==> src/rtl/fetch_stage.sv <==
// Instruction fetch stage: issues in-order imem requests from the PC and queues returned words for decode.
// Optional FETCH_PERF_EN adds perf_fetched_o / perf_squashed_o event counters.
module fetch_stage #(
  parameter int unsigned DEPTH        = 4,
  parameter logic [31:0] RESET_VECTOR = 32'h0000_0000
) (
  input  logic        clk,
  input  logic        rst_n,
  input  logic [31:0] pc_i,
  output logic        pc_stall_o,
  input  logic        redirect_valid_i,
  output logic        imem_req_valid_o,
  output logic [31:0] imem_req_addr_o,
  input  logic        imem_req_ready_i,
  input  logic        imem_rsp_valid_i,
  input  logic [31:0] imem_rsp_data_i,
  output logic        if_valid_o,
  output logic [31:0] if_pc_o,
  output logic [31:0] if_instr_o,
  input  logic        if_ready_i
`ifdef FETCH_PERF_EN
  ,
  output logic [31:0] perf_fetched_o,
  output logic [31:0] perf_squashed_o
`endif
);

  localparam int unsigned PW = (DEPTH > 32'd1) ? $clog2(DEPTH) : 32'd1;
  localparam int unsigned CW = PW + 32'd1;
  localparam logic [CW-1:0] DEPTH_C = CW'(DEPTH);
  localparam logic [CW-1:0] ZERO_C  = {CW{1'b0}};
  localparam logic [PW-1:0] PZERO_C = {PW{1'b0}};

  logic [31:0]      pc_q_r    [DEPTH];
  logic [31:0]      instr_q_r [DEPTH];
  logic [DEPTH-1:0] filled_r;
  logic [PW-1:0]    alloc_ptr_r;
  logic [PW-1:0]    fill_ptr_r;
  logic [PW-1:0]    head_ptr_r;
  logic [CW-1:0]    occ_r;
  logic [CW-1:0]    pend_r;
  logic [CW-1:0]    drop_r;

  logic head_valid_s;
  logic pop_s;
  logic req_valid_s;
  logic accept_s;
  logic rsp_take_s;
  logic rsp_drop_s;

  // Handshake decode; a pop frees a slot in the same cycle so a full queue can still accept.
  always_comb begin
    head_valid_s = (occ_r != ZERO_C) && filled_r[head_ptr_r];
    pop_s        = head_valid_s && if_ready_i;
    req_valid_s  = rst_n && !redirect_valid_i && ((occ_r < DEPTH_C) || pop_s);
    accept_s     = req_valid_s && imem_req_ready_i;
    rsp_take_s   = imem_rsp_valid_i && (drop_r == ZERO_C);
    rsp_drop_s   = imem_rsp_valid_i && (drop_r != ZERO_C);
  end

  assign imem_req_valid_o = req_valid_s;
  assign imem_req_addr_o  = pc_i;
  assign pc_stall_o       = !accept_s;
  assign if_valid_o       = head_valid_s;
  assign if_pc_o          = pc_q_r[head_ptr_r];
  assign if_instr_o       = instr_q_r[head_ptr_r];

  // Pointers and counters; a redirect collapses the queue and turns unfilled entries into drops.
  always_ff @(posedge clk or negedge rst_n) begin
    if (!rst_n) begin
      alloc_ptr_r <= PZERO_C;
      fill_ptr_r  <= PZERO_C;
      head_ptr_r  <= PZERO_C;
      occ_r       <= ZERO_C;
      pend_r      <= ZERO_C;
      drop_r      <= ZERO_C;
    end else if (redirect_valid_i) begin
      fill_ptr_r <= alloc_ptr_r;
      head_ptr_r <= alloc_ptr_r;
      occ_r      <= ZERO_C;
      pend_r     <= ZERO_C;
      // Any response this cycle either retires a pending entry or consumes a drop.
      drop_r     <= drop_r + pend_r - CW'(imem_rsp_valid_i);
    end else begin
      alloc_ptr_r <= alloc_ptr_r + PW'(accept_s);
      fill_ptr_r  <= fill_ptr_r + PW'(rsp_take_s);
      head_ptr_r  <= head_ptr_r + PW'(pop_s);
      occ_r       <= occ_r + CW'(accept_s) - CW'(pop_s);
      pend_r      <= pend_r + CW'(accept_s) - CW'(rsp_take_s);
      drop_r      <= drop_r - CW'(rsp_drop_s);
    end
  end

  // Entry storage; alloc and fill never target the same slot in one cycle.
  always_ff @(posedge clk or negedge rst_n) begin
    if (!rst_n) begin
      for (int unsigned i = 32'd0; i < DEPTH; i++) begin
        pc_q_r[i]    <= RESET_VECTOR;
        instr_q_r[i] <= 32'h0000_0000;
      end
      filled_r <= {DEPTH{1'b0}};
    end else begin
      if (accept_s) begin
        pc_q_r[alloc_ptr_r]   <= pc_i;
        filled_r[alloc_ptr_r] <= 1'b0;
      end
      if (rsp_take_s && !redirect_valid_i) begin
        instr_q_r[fill_ptr_r] <= imem_rsp_data_i;
        filled_r[fill_ptr_r]  <= 1'b1;
      end
    end
  end

`ifdef FETCH_PERF_EN
  logic [31:0] perf_fetched_r;
  logic [31:0] perf_squashed_r;

  // Event counters, free-running and wrapping.
  always_ff @(posedge clk or negedge rst_n) begin
    if (!rst_n) begin
      perf_fetched_r  <= 32'h0000_0000;
      perf_squashed_r <= 32'h0000_0000;
    end else begin
      perf_fetched_r  <= perf_fetched_r + 32'(pop_s);
      perf_squashed_r <= perf_squashed_r
                       + (redirect_valid_i ? 32'(occ_r - CW'(pop_s)) : 32'h0000_0000)
                       + 32'(rsp_drop_s);
    end
  end

  assign perf_fetched_o  = perf_fetched_r;
  assign perf_squashed_o = perf_squashed_r;
`endif

endmodule

==> config.mk <==
export PLATFORM = asap7
export DESIGN_NAME = fetch_stage
export DESIGN_NICKNAME = d
export VERILOG_FILES = /design/src/rtl/fetch_stage.sv
export SDC_FILE = /design/constraint.sdc
export NUM_CORES = 1
export LEC_CHECK = 0
export ABC_CLOCK_PERIOD_IN_PS = 270
export BUFFER_PORTS_ARGS = -buffer_cell BUFx4_ASAP7_75t_R
export CAP_MARGIN = 20
export CORE_MARGIN = 2
export CORE_UTILIZATION = 55
export CORNER = BC
export CTS_BUF_LIST = BUFx8_ASAP7_75t_R
export DETAILED_ROUTE_END_ITERATION = 12
export PLACE_DENSITY = 0.8
export SLEW_MARGIN = 20
export SYNTH_ARGS = -nofsm -noshare
export SYNTH_HDL_FRONTEND = slang
export SYNTH_SLANG_ARGS = --single-unit
export TNS_END_PERCENT = 5
==> constraint.sdc <==
# times in ps, capacitances in fF
create_clock -name clk -period 270 [get_ports clk]
set_input_delay 13.5 -clock clk [delete_from_list [all_inputs] [get_ports clk]]
set_output_delay 13.5 -clock clk [all_outputs]
set_load 10 [all_outputs]
==> results.md, run 1 <==
* Status: finished with violations
* Grt M2 use at 22.3%
* Reg2Reg Depth at 12
* Hold Crit Endpoint: occ_r[0]$_DFF_PN0_
* # port buffers at 168
* Initial core utilization at 56.2%
* Max Freq at 3.69 GHz
* Ant diodes at 0
* Most frequent cell after synthesis: DFFASRHQNx1
* Post-Layout Cell Count at 2315
* Post-layout util at 71.8%
* Reg2reg end: pend_r[2]$_DFF_PN0_
* Max-Slew Margin vs Limit at 12.6%
* H-tree depth at 1
* Placed insts at 1977
* Clock Skews at 4.67 ps
* Overall global routing resource usage at 9.78%
* Die area at 553 µm²
* DR WL/cell at 1.97 µm
* Warnings from Yosys at 1
* Worst setup path class: flop to flop
* CP required at 321 ps
* Setup crit start kind: flop
* GRT M3 Usage at 20.9%
* Number of CTS-inserted buffers at 31
* Core area at 373 µm²
* DRC violations left at 0
* TritonCTS clock tree: built
* Final setup violation count at 3
* M4 Usage GRT at 2.70%
* Clock Sinks at 275
* HPWL Detailed at 2790 µm
* Placer congestion estimate at 0.553
* Largest net degree at the start of global routing at 133
* Nets at 2222
* Crit path time final at 271 ps
* Worst slew pin tran at 280 ps
* #FFs+latches synth at 275
* Critical Path AT at 322 ps
* Netlist Area Pre-Place at 209 µm²
* R2R setup slack at -1 ps
* Area growth syn-to-layout at 27.9%
* Share of cells above drive strength 1 at 36.1%
* Reg clk slew, reported paths at 12 ps
* Sequential area share after synthesis at 49.8%
* Longest Clk Path Bufs at 3
* Routed vias/inst at 6.65
* Filler cells at 1784
* Slowest library cell on the worst path: DFFASRHQNx1
* Most frequent cells after synthesis: DFFASRHQNx1 (275), AO21x1 (261), NAND2x1 (203), NOR2x1 (192), INVx1 (148)
* Worst hold path stage count at 5
* Crit-path cells: BUFx6f -> BUFx6f -> NAND2x1 -> OA211x2 -> OAI21x1 -> AO211x2 -> OR2x2 -> AOI21x1 -> FAx1 -> XNOR2x2 -> XNOR2x2 -> AND2x2
* DRT Pass-1 Iters at 4
* Top-Level Pins at 169
* CP Capture Type: flop
* Max cap viols at 0
* First-pass GRT wire length at 7350 µm
* Hold Startpoint: if_ready_i
* Rows at 71
* Die width at 23.5 µm
* Hold Path Class: primary input to flop
* CP peak stage delay at 42 ps
* Async SR Flop Fraction at 100%
* Post-synth top flop: DFFASRHQNx1
* Area leader, netlist: DFFASRHQNx1
* Family with the most delay on the worst path: compound AO/OA/AOI/OAI gates
* Bufs and invs on worst path at 2
* Power Dens Cells at 36000 nW/µm²
* Antenna-violating nets left at 0
* Period Utilization, post-route at 101%
* Vias in the first global route at 14600
* Remaining Overflow, GRT at 0
* Max Fanout on Critical Path at 5
* Number of DRC markers in iteration 0 at 353
* WL final at 4550 µm
* Clk Latency, worst-skew pair at 65 ps
* DIE HEIGHT at 23.5 µm
* Gr busiest metal: M2
* Slew Viols, Final at 0
* Violated checks: negative setup slack
* FF-to-FF Start: head_ptr_r[1]$_DFF_PN0_
* Synth unique cells at 29
* Top cell type's share of synthesized area at 49.8%
* CTS root buffer: BUFx8
* Final WS setup at -1.35 ps
* Peak supply drop at 11.0 mV
* Avg Cell Area, Syn at 0.141 µm²
* RSZ-0062 raised after global routing: true
* Final hold viol count at 0
* Vias at 15400
* Leakage power at 142 nW
* Cells after Synth at 1484
* Synth area leaders: DFFASRHQNx1 (50%), AO21x1 (11%), NAND2x1 (8.5%)
-- through the flow --
step / instance area (µm²) / hold slack, ps / setup TNS (ps) / power (W) / setup slack [ps]
6_report: 268 / 5.95 / -2.11 / 0.00964 / -1.35
2_1_floorplan: 221 / -3.40 / -13.2 / 0.00707 / -13.2
4_1_cts: 266 / 0.526 / -3.85 / 0.00953 / -3.76
3_3_place_gp: 236 / 20.8 / 0 / 0.00794 / 9.62
5_1_grt: 268 / 3.28 / -76.7 / 0.00993 / -8.98
3_5_place_dp: 236 / 21.4 / 0 / 0.00799 / 8.67
-- worst max path at each step --
stage / startpoint / cells after the start / endpoint
6_report: head_ptr_r[1]$_DFF_PN0_ / 12 / pend_r[2]$_DFF_PN0_
5_1_grt: head_ptr_r[1]$_DFF_PN0_ / 12 / pend_r[2]$_DFF_PN0_
4_1_cts: head_ptr_r[1]$_DFF_PN0_ / 12 / pend_r[2]$_DFF_PN0_
3_5_place_dp: head_ptr_r[1]$_DFF_PN0_ / 10 / pend_r[2]$_DFF_PN0_
3_3_place_gp: head_ptr_r[1]$_DFF_PN0_ / 10 / pend_r[2]$_DFF_PN0_
2_1_floorplan: head_ptr_r[1]$_DFF_PN0_ / 12 / pend_r[2]$_DFF_PN0_
-- per-layer routing --
| layer | routed length, µm | share of wire, % |
|---|---|---|
| M7 | 0 | 0 |
| M4 | 585 | 13 |
| M3 | 2350 | 52 |
| M6 | 0 | 0 |
| M5 | 127 | 2.8 |
| M2 | 1490 | 33 |
-- area by class of cell --
class	instances	area, µm²	share of cell area, %
clock buffers	39	6.82	2.55
inverters	149	6.53	2.44
clock inverters	18	0.889	0.332
well taps	142	4.14	1.55
tie cells	275	12.0	4.49
flip-flops and latches	275	104	38.9
repair buffers	493	45.5	17.0
multi-input cells	924	87.5	32.7
-- state kept, by name, summed over array words and instances (netlist names) --
signal	cells
drop_r	3
fill_ptr_r	2
filled_r	4
instr_q_r	128
pend_r	3
occ_r	3
alloc_ptr_r	2
head_ptr_r	2
pc_q_r	128
-- worst min-delay path, stage by stage --
cell,delay (ps)
BUFx4,17
NAND3x1,8
OA22x2,13
XNOR2x2,17
AND2x2,13
-- repair_timing --
action | in CTS | in global routing
pin swaps | 8 | 18
hold buffers | 267 | 1
setup endpoints to repair | 64 | 76
cloned | 5 | 1
gates resized for setup | 31 | 56
setup buffers | 5 | 1
endpoints found under the hold margin | 294 | 6
-- cells in the final DEF (no fill, tap or decap), types with 29 or more instances in the layout --
cell	synthesis	final
DFFASRHQNx1	275	275
TIEHIx1	1	275
BUFx2	99	268
AO21x1	261	261
NAND2x1	203	203
NOR2x1	192	192
INVx1	148	160
OA21x2	134	134
BUFx4	0	129
OA211x2	70	70
BUFx8	0	39
BUFx3	24	31
BUFx6f	11	29
-- cell families (layout without fill, tap and decap cells) --
group           count (synthesis)  count (layout)  synth area share (%)
compound gates                477             477                  22.3
xor+xnor                       14              14                  1.07
fa+ha+maj                       4               4                 0.355
buf+inv                       284             699                  8.39
flops                         275             275                  49.8
other cells                     1             275                0.0209
simple gates                  429             429                  18.0
-- power breakdown --
part | internal, W | total, W | switching, W | leakage, nW
logic | 0.00258 | 0.00525 | 0.00267 | 102
clock network | 0.000665 | 0.00121 | 0.000546 | 6.34
registers | 0.00261 | 0.00318 | 0.000570 | 34.2
No activity file was read; power rests on OpenSTA's default activity.
==> run 2: changes to the inputs <==
--- a/config.mk
+++ b/config.mk
@@ -8,12 +8,14 @@
 export ABC_CLOCK_PERIOD_IN_PS = 270
 export BUFFER_PORTS_ARGS = -buffer_cell BUFx4_ASAP7_75t_R
 export CAP_MARGIN = 20
+export CELL_PAD_IN_SITES_DETAIL_PLACEMENT = 0
+export CELL_PAD_IN_SITES_GLOBAL_PLACEMENT = 1
 export CORE_MARGIN = 2
-export CORE_UTILIZATION = 55
+export CORE_UTILIZATION = 44
 export CORNER = BC
 export CTS_BUF_LIST = BUFx8_ASAP7_75t_R
 export DETAILED_ROUTE_END_ITERATION = 12
-export PLACE_DENSITY = 0.8
+export PLACE_DENSITY_LB_ADDON = 0.1
 export SLEW_MARGIN = 20
 export SYNTH_ARGS = -nofsm -noshare
 export SYNTH_HDL_FRONTEND = slang
==> results.md, run 2 (synthesized netlist as in run 1, its figures left out) <==
* HPWL Detailed at 2840 µm (was 2790 µm)
* Placer congestion estimate at 0.534 (was 0.553)
* CP required at 318 ps (was 321 ps)
* TritonCTS clock tree: built (unchanged)
* Nets at 2224 (was 2222)
* Critical Path AT at 330 ps (was 322 ps)
* CP Capture Type: flop (unchanged)
* Final hold viol count at 0 (unchanged)
* Placed insts at 1991 (was 1977)
* Worst hold margin at 8.68 ps (was 5.95 ps)
* Setup TNS Final at -223 ps (was -2.11 ps)
* First-pass GRT wire length at 7480 µm (was 7350 µm)
* Vias at 15300 (was 15400)
* H-tree depth at 2 (was 1)
* Worst slew pin tran at 197 ps (was 280 ps)
* Overall global routing resource usage at 8.38% (was 9.78%)
* Clock Sinks at 275 (unchanged)
* DR WL/cell at 2.04 µm (was 1.97 µm)
* CTS root buffer: BUFx8 (unchanged)
* Most used cell, CP: XNOR2x2
* Max cap viols at 0 (unchanged)
* Remaining Overflow, GRT at 0 (unchanged)
* Final setup violation count at 33 (was 3)
* Period Utilization, post-route at 104% (was 101%)
* Crit-path cells: BUFx3 -> BUFx6f -> NAND2x1 -> OA211x2 -> OAI21x1 -> AO211x2 -> OR2x2 -> AOI21x1 -> FAx1 -> XNOR2x2 -> XNOR2x2 -> AND2x2 (was BUFx6f -> BUFx6f -> NAND2x1 -> OA211x2 -> OAI21x1 -> AO211x2 -> OR2x2 -> AOI21x1 -> FAx1 -> XNOR2x2 -> XNOR2x2 -> AND2x2)
* Slowest library cell on the worst path: DFFASRHQNx1 (unchanged)
* Most frequent cells in the layout: DFFASRHQNx1 (275), TIEHIx1 (275), BUFx2 (267), AO21x1 (260), NAND2x1 (201) (was DFFASRHQNx1 (275), TIEHIx1 (275), BUFx2 (268), AO21x1 (261), NAND2x1 (203))
* Dpl cell area at 237 µm² (was 236 µm²)
* Status: finished with violations (unchanged)
* CP peak stage delay at 53 ps (was 42 ps)
* Crit path time final at 282 ps (was 271 ps)
* Area growth syn-to-layout at 28.9% (was 27.9%)
* Reg area at 104 µm² (unchanged)
* Worst setup path class: flop to flop (unchanged)
* Routed vias/inst at 6.56 (was 6.65)
* Slew Viols, Final at 0 (unchanged)
* Antenna-violating nets left at 0 (unchanged)
* RSZ-0062 raised after global routing: true (unchanged)
* Rows at 80 (was 71)
* Share of cells above drive strength 1 at 36.3% (was 36.1%)
* Largest net degree at the start of global routing at 115 (was 133)
* Family with the most delay on the worst path: compound AO/OA/AOI/OAI gates (unchanged)
* Longest Clk Path Bufs at 3 (unchanged)
* DRT Pass-1 Iters at 3 (was 4)
* Area of the multi-input gates at 87.6 µm² (was 87.5 µm²)
* Filler cells at 2604 (was 1784)
* Core area at 469 µm² (was 373 µm²)
* Final WS setup at -11.9 ps (was -1.35 ps)
* Violated checks: negative setup slack (unchanged)
* Top-Level Pins at 169 (unchanged)
* Hold Path Class: primary input to flop (unchanged)
* Max Fanout on Critical Path at 4 (was 5)
* Clk Latency, worst-skew pair at 64 ps (was 65 ps)
* Post-Layout Cell Count at 2333 (was 2315)
* DIE HEIGHT at 25.8 µm (was 23.5 µm)
* Max Freq at 3.55 GHz (was 3.69 GHz)
* Max-Slew Margin vs Limit at 38.4% (was 12.6%)
* DRC violations left at 0 (unchanged)
* Bufs and invs on worst path at 2 (unchanged)
* WL final at 4750 µm (was 4550 µm)
* Number of DRC markers in iteration 0 at 391 (was 353)
* Power Dens Cells at 36400 nW/µm² (was 36000 nW/µm²)
* # port buffers at 168 (unchanged)
* Number of CTS-inserted buffers at 36 (was 31)
* Leakage power at 144 nW (was 142 nW)
* Final Cell Area at 270 µm² (was 268 µm²)
* Ant diodes at 0 (unchanged)
* Reg clk slew, reported paths at 12 ps (about the same)
* Initial core utilization at 44.6% (was 56.2%)
* Vias in the first global route at 14100 (was 14600)
* Clock Skews at 4.62 ps (was 4.67 ps)
* Die area at 666 µm² (was 553 µm²)
* Peak supply drop at 21.8 mV (was 11.0 mV)
* Die width at 25.8 µm (was 23.5 µm)
* Biggest regs: instr_q_r x128, pc_q_r x128, filled_r x4 (unchanged)
* Setup crit start kind: flop (unchanged)
[run 2: changes by cell type in the layout (fill, tap and decap cells not counted), moves of 5 or more]
cell / previous run / this run
BUFx8: 39 / 45
BUFx4f: 25 / 17
BUFx6f: 29 / 47
BUFx3: 31 / 26
BUFx4: 129 / 118
[run 2: final cells by class]
class,instances,area share (%)
clock buffer,44,2.85
clock inverter,16,0.297
inverter,149,2.42
multi-input combinational,924,32.5
sequential,275,38.6
tap,160,1.73
tie,275,4.46
timing repair buffer,490,17.1
[run 2: per-layer routing]
| layer | GRT usage (%) | wire length [µm] | up-vias |
|---|---|---|---|
| M5 | 1.79 | 131 | 0 |
| M1 | - | - | 5813 |
| M2 | 20.4 | 1960 | 8622 |
| M3 | 16.4 | 2250 | 722 |
| M4 | 2.55 | 411 | 148 |
| M6 | 0 | 0 | 0 |
| M7 | 0 | 0 | - |
[run 2: metrics by stage]
stage / worst slack (ps) / total power, W / util [%]
floorplan: -13.2 / 0.00707 / -
global placement: 11.1 / 0.00797 / 50.5
detailed placement: 9.41 / 0.00799 / 50.5
CTS: -10.3 / 0.00974 / 57.1
global route: -17.9 / 0.0101 / 57.5
finish: -11.9 / 0.00981 / 57.5
[run 2: final timing paths]
kind                            slack, ps                       to                     from  cells after the start
min in group asynchronous              15      drop_r[0]$_DFF_PN0_                    rst_n                      6
worst max-delay path                  -12      pend_r[2]$_DFF_PN0_  head_ptr_r[1]$_DFF_PN0_                     12
worst min-delay path                    9       occ_r[0]$_DFF_PN0_               if_ready_i                      5
worst max register to register        -12      pend_r[2]$_DFF_PN0_  head_ptr_r[1]$_DFF_PN0_                     12
worst min register to register         48  pc_q_r[120]$_DFFE_PN0P_  pc_q_r[120]$_DFFE_PN0P_                      2
max in group asynchronous              69   pc_q_r[85]$_DFFE_PN0P_                    rst_n                      9
[run 2: where the power goes]
| part | internal, W | switching [W] | leakage, nW | total [W] |
|---|---|---|---|---|
| registers | 0.00261 | 0.000565 | 34.2 | 0.00317 |
| clock network | 0.000748 | 0.000564 | 7.07 | 0.00131 |
| logic | 0.00265 | 0.00267 | 103 | 0.00532 |
| total | 0.00601 | 0.00380 | 144 | 0.00981 |
[run 2: worst register-to-register path: stages (launching register included)]
cell,delay (ps)
DFFASRHQNx1,53
BUFx3,20
BUFx6f,12
NAND2x1,6
OA211x2,30
OAI21x1,12
AO211x2,25
OR2x2,16
AOI21x1,10
FAx1,20
XNOR2x2,29
XNOR2x2,20
AND2x2,14
[run 2: timing repair]
action	CTS	global route
gates cloned	4	2
hold endpoints to repair	278	0
setup endpoints to repair	64	66
hold buffers	267	0
resized for setup	82	45
pin swaps	8	14
setup buffers	8	0
==> run 3: changes to the inputs <==
--- a/config.mk
+++ b/config.mk
@@ -5,18 +5,19 @@
 export SDC_FILE = /design/constraint.sdc
 export NUM_CORES = 1
 export LEC_CHECK = 0
-export ABC_CLOCK_PERIOD_IN_PS = 270
+export ABC_CLOCK_PERIOD_IN_PS = 285
 export BUFFER_PORTS_ARGS = -buffer_cell BUFx4_ASAP7_75t_R
 export CAP_MARGIN = 20
 export CELL_PAD_IN_SITES_DETAIL_PLACEMENT = 0
 export CELL_PAD_IN_SITES_GLOBAL_PLACEMENT = 1
 export CORE_MARGIN = 2
-export CORE_UTILIZATION = 44
+export CORE_UTILIZATION = 49
 export CORNER = BC
 export CTS_BUF_LIST = BUFx8_ASAP7_75t_R
 export DETAILED_ROUTE_END_ITERATION = 12
 export PLACE_DENSITY_LB_ADDON = 0.1
-export SLEW_MARGIN = 20
+export SKIP_CTS_REPAIR_TIMING = 1
+export SLEW_MARGIN = 5
 export SYNTH_ARGS = -nofsm -noshare
 export SYNTH_HDL_FRONTEND = slang
 export SYNTH_SLANG_ARGS = --single-unit
==> constraint.sdc (replaced) <==
# times in ps, capacitances in fF
create_clock -name clk -period 285 [get_ports clk]
set_input_delay 14.25 -clock clk [delete_from_list [all_inputs] [get_ports clk]]
set_output_delay 14.25 -clock clk [all_outputs]
set_load 10 [all_outputs]
==> results.md, run 3 (synthesized netlist as in run 1, its figures left out) <==
* Rows at 75 (was 80)
* Dpl cell area at 236 µm² (was 237 µm²)
* Final WS setup at 5.65 ps (was -11.9 ps)
* CP peak stage delay at 43 ps (was 53 ps)
* Worst setup path class: flop to flop (unchanged)
* TritonCTS clock tree: built (unchanged)
* Setup TNS Final at 0 ps (was -223 ps)
* Overall global routing resource usage at 8.30% (was 8.38%)
* RSZ-0062 raised after global routing: true (unchanged)
* Die width at 24.7 µm (was 25.8 µm)
* Crit path time final at 279 ps (was 282 ps)
* CP required at 332 ps (was 318 ps)
* Hold Path Class: primary input to asynchronous set/reset pin (was primary input to flop)
* Slew Viols, Final at 0 (unchanged)
* Clk Latency, worst-skew pair at 62 ps (was 64 ps)
* Max-Slew Margin vs Limit at 15.9% (was 38.4%)
* Longest Clk Path Bufs at 3 (unchanged)
* Setup crit start kind: flop (unchanged)
* Clock Sinks at 275 (unchanged)
* Power Dens Cells at 34600 nW/µm² (was 36400 nW/µm²)
* Pre-CTS WS at 10.8 ps (was 9.41 ps)
* Area of the multi-input gates at 87.5 µm² (was 87.6 µm²)
* DRC violations left at 0 (unchanged)
* Area growth syn-to-layout at 29.5% (was 28.9%)
* Max Fanout on Critical Path at 36 (was 4)
* First-pass GRT wire length at 6720 µm (was 7480 µm)
* Most frequent cells in the layout: DFFASRHQNx1 (275), TIEHIx1 (275), BUFx2 (266), AO21x1 (261), NAND2x1 (203) (was DFFASRHQNx1 (275), TIEHIx1 (275), BUFx2 (267), AO21x1 (260), NAND2x1 (201))
* Max Freq at 3.58 GHz (was 3.55 GHz)
* CP Capture Type: flop (unchanged)
* Status: complete, no violations (was finished with violations)
* Crit-path cells: BUFx6f -> BUFx3 -> NAND2x1 -> OA211x2 -> OAI21x1 -> BUFx3 -> AO211x2 -> BUFx6f -> OA21x2 -> BUFx2 (was BUFx3 -> BUFx6f -> NAND2x1 -> OA211x2 -> OAI21x1 -> AO211x2 -> OR2x2 -> AOI21x1 -> FAx1 -> XNOR2x2 -> XNOR2x2 -> AND2x2)
* Core area at 417 µm² (was 469 µm²)
* Worst slew pin tran at 269 ps (was 197 ps)
* Remaining Overflow, GRT at 0 (unchanged)
* Tot Pwr at 0.00938 W (was 0.00981 W)
* DIE HEIGHT at 24.7 µm (was 25.8 µm)
* Final Cell Area at 271 µm² (was 270 µm²)
* Reg area at 104 µm² (unchanged)
* Reg clk slew, reported paths at 12 ps (about the same)
* Top-Level Pins at 169 (unchanged)
* Largest net degree at the start of global routing at 217 (was 115)
* Routed vias/inst at 6.64 (was 6.56)
* DRT Pass-1 Iters at 4 (was 3)
* Number of CTS-inserted buffers at 35 (was 36)
* Initial core utilization at 50.2% (was 44.6%)
* Slowest library cell on the worst path: DFFASRHQNx1 (unchanged)
* Antenna-violating nets left at 0 (unchanged)
* Nets at 2226 (was 2224)
* Gr busiest metal: M2 (unchanged)
* H-tree depth at 2 (unchanged)
* Critical Path AT at 326 ps (was 330 ps)
* M4 Usage GRT at 2.85% (was 2.55%)
* Filler cells at 2285 (was 2604)
* HPWL Detailed at 2720 µm (was 2840 µm)
* DR WL/cell at 2.04 µm (about the same)
* Share of cells above drive strength 1 at 36.3% (about the same)
* Vias in the first global route at 12800 (was 14100)
* CTS root buffer: BUFx8 (unchanged)
* Grt M2 use at 19.8% (was 20.4%)
* Period Utilization, post-route at 98.0% (was 104%)
* Number of DRC markers in iteration 0 at 364 (was 391)
* Clock Skews at 3.88 ps (was 4.62 ps)
* Max cap viols at 0 (unchanged)
* # port buffers at 168 (unchanged)
* Biggest regs: instr_q_r x128, pc_q_r x128, filled_r x4 (unchanged)
* WL final at 4750 µm (about the same)
* Vias at 15500 (was 15300)
* Ant diodes at 0 (unchanged)
* Die area at 608 µm² (was 666 µm²)
* GRT M3 Usage at 16.2% (was 16.4%)
* Family with the most delay on the worst path: compound AO/OA/AOI/OAI gates (unchanged)
* Bufs and invs on worst path at 5 (was 2)
* Placer congestion estimate at 0.552 (was 0.534)
* Leakage power at 145 nW (was 144 nW)
* Final setup violation count at 0 (was 33)
* Final hold viol count at 0 (unchanged)
* Worst hold margin at 2.93 ps (was 8.68 ps)
* Peak supply drop at 13.2 mV (was 21.8 mV)
[run 3: path summary, 6_finish.rpt]
check                                              to               startpoint  slack [ps]  cells past startpoint
max in group asynchronous    instr_q_r[5]$_DFFE_PN0P_                    rst_n         134                      5
min in group clk           alloc_ptr_r[0]$_DFFE_PN0N_         imem_req_ready_i           6                      4
max                             pc_q_r[4]$_DFFE_PN0P_  head_ptr_r[1]$_DFF_PN0_           6                     10
min                            pc_q_r[91]$_DFFE_PN0P_                    rst_n           3                      4
min reg2reg                     filled_r[2]$_DFF_PN0_    filled_r[2]$_DFF_PN0_          48                      2
max reg2reg                     pc_q_r[4]$_DFFE_PN0P_  head_ptr_r[1]$_DFF_PN0_           6                     10
[run 3: through the flow]
step | utilization [%] | std cells
after global placement | 56.7 | 1976
final | 65.1 | 2329
after detailed placement | 56.7 | 1976
after CTS | 59.0 | 2039
after global routing | 65.1 | 2329
after floorplan | - | 1758
[run 3: tightest hold or removal path, cell delays in order]
cell   delay, ps
BUFx2         10
BUFx5         16
BUFx2         15
BUFx3         35
[run 3: power breakdown]
part	switching, W	internal [W]	leakage (nW)
Combinational	0.00252	0.00250	102
Sequential	0.000538	0.00247	34.2
Clock	0.000541	0.000815	8.06
[run 3: routing by layer]
metal / wire length [µm] / share of wire, % / up-vias
M3: 2280 / 48 / 872
M4: 507 / 11 / 162
M6: 0 / 0 / 0
M1: - / - / 5821
M7: 0 / 0 / -
M5: 163 / 3.4 / 0
M2: 1800 / 38 / 8617
[run 3: area by class of cell]
class,instances,area share (%)
clock inverter,12,0.307
clock buffer,51,3.29
tap,150,1.61
inverter,149,2.41
tie,275,4.44
sequential,275,38.5
multi-input combinational,924,32.3
timing repair buffer,493,17.2
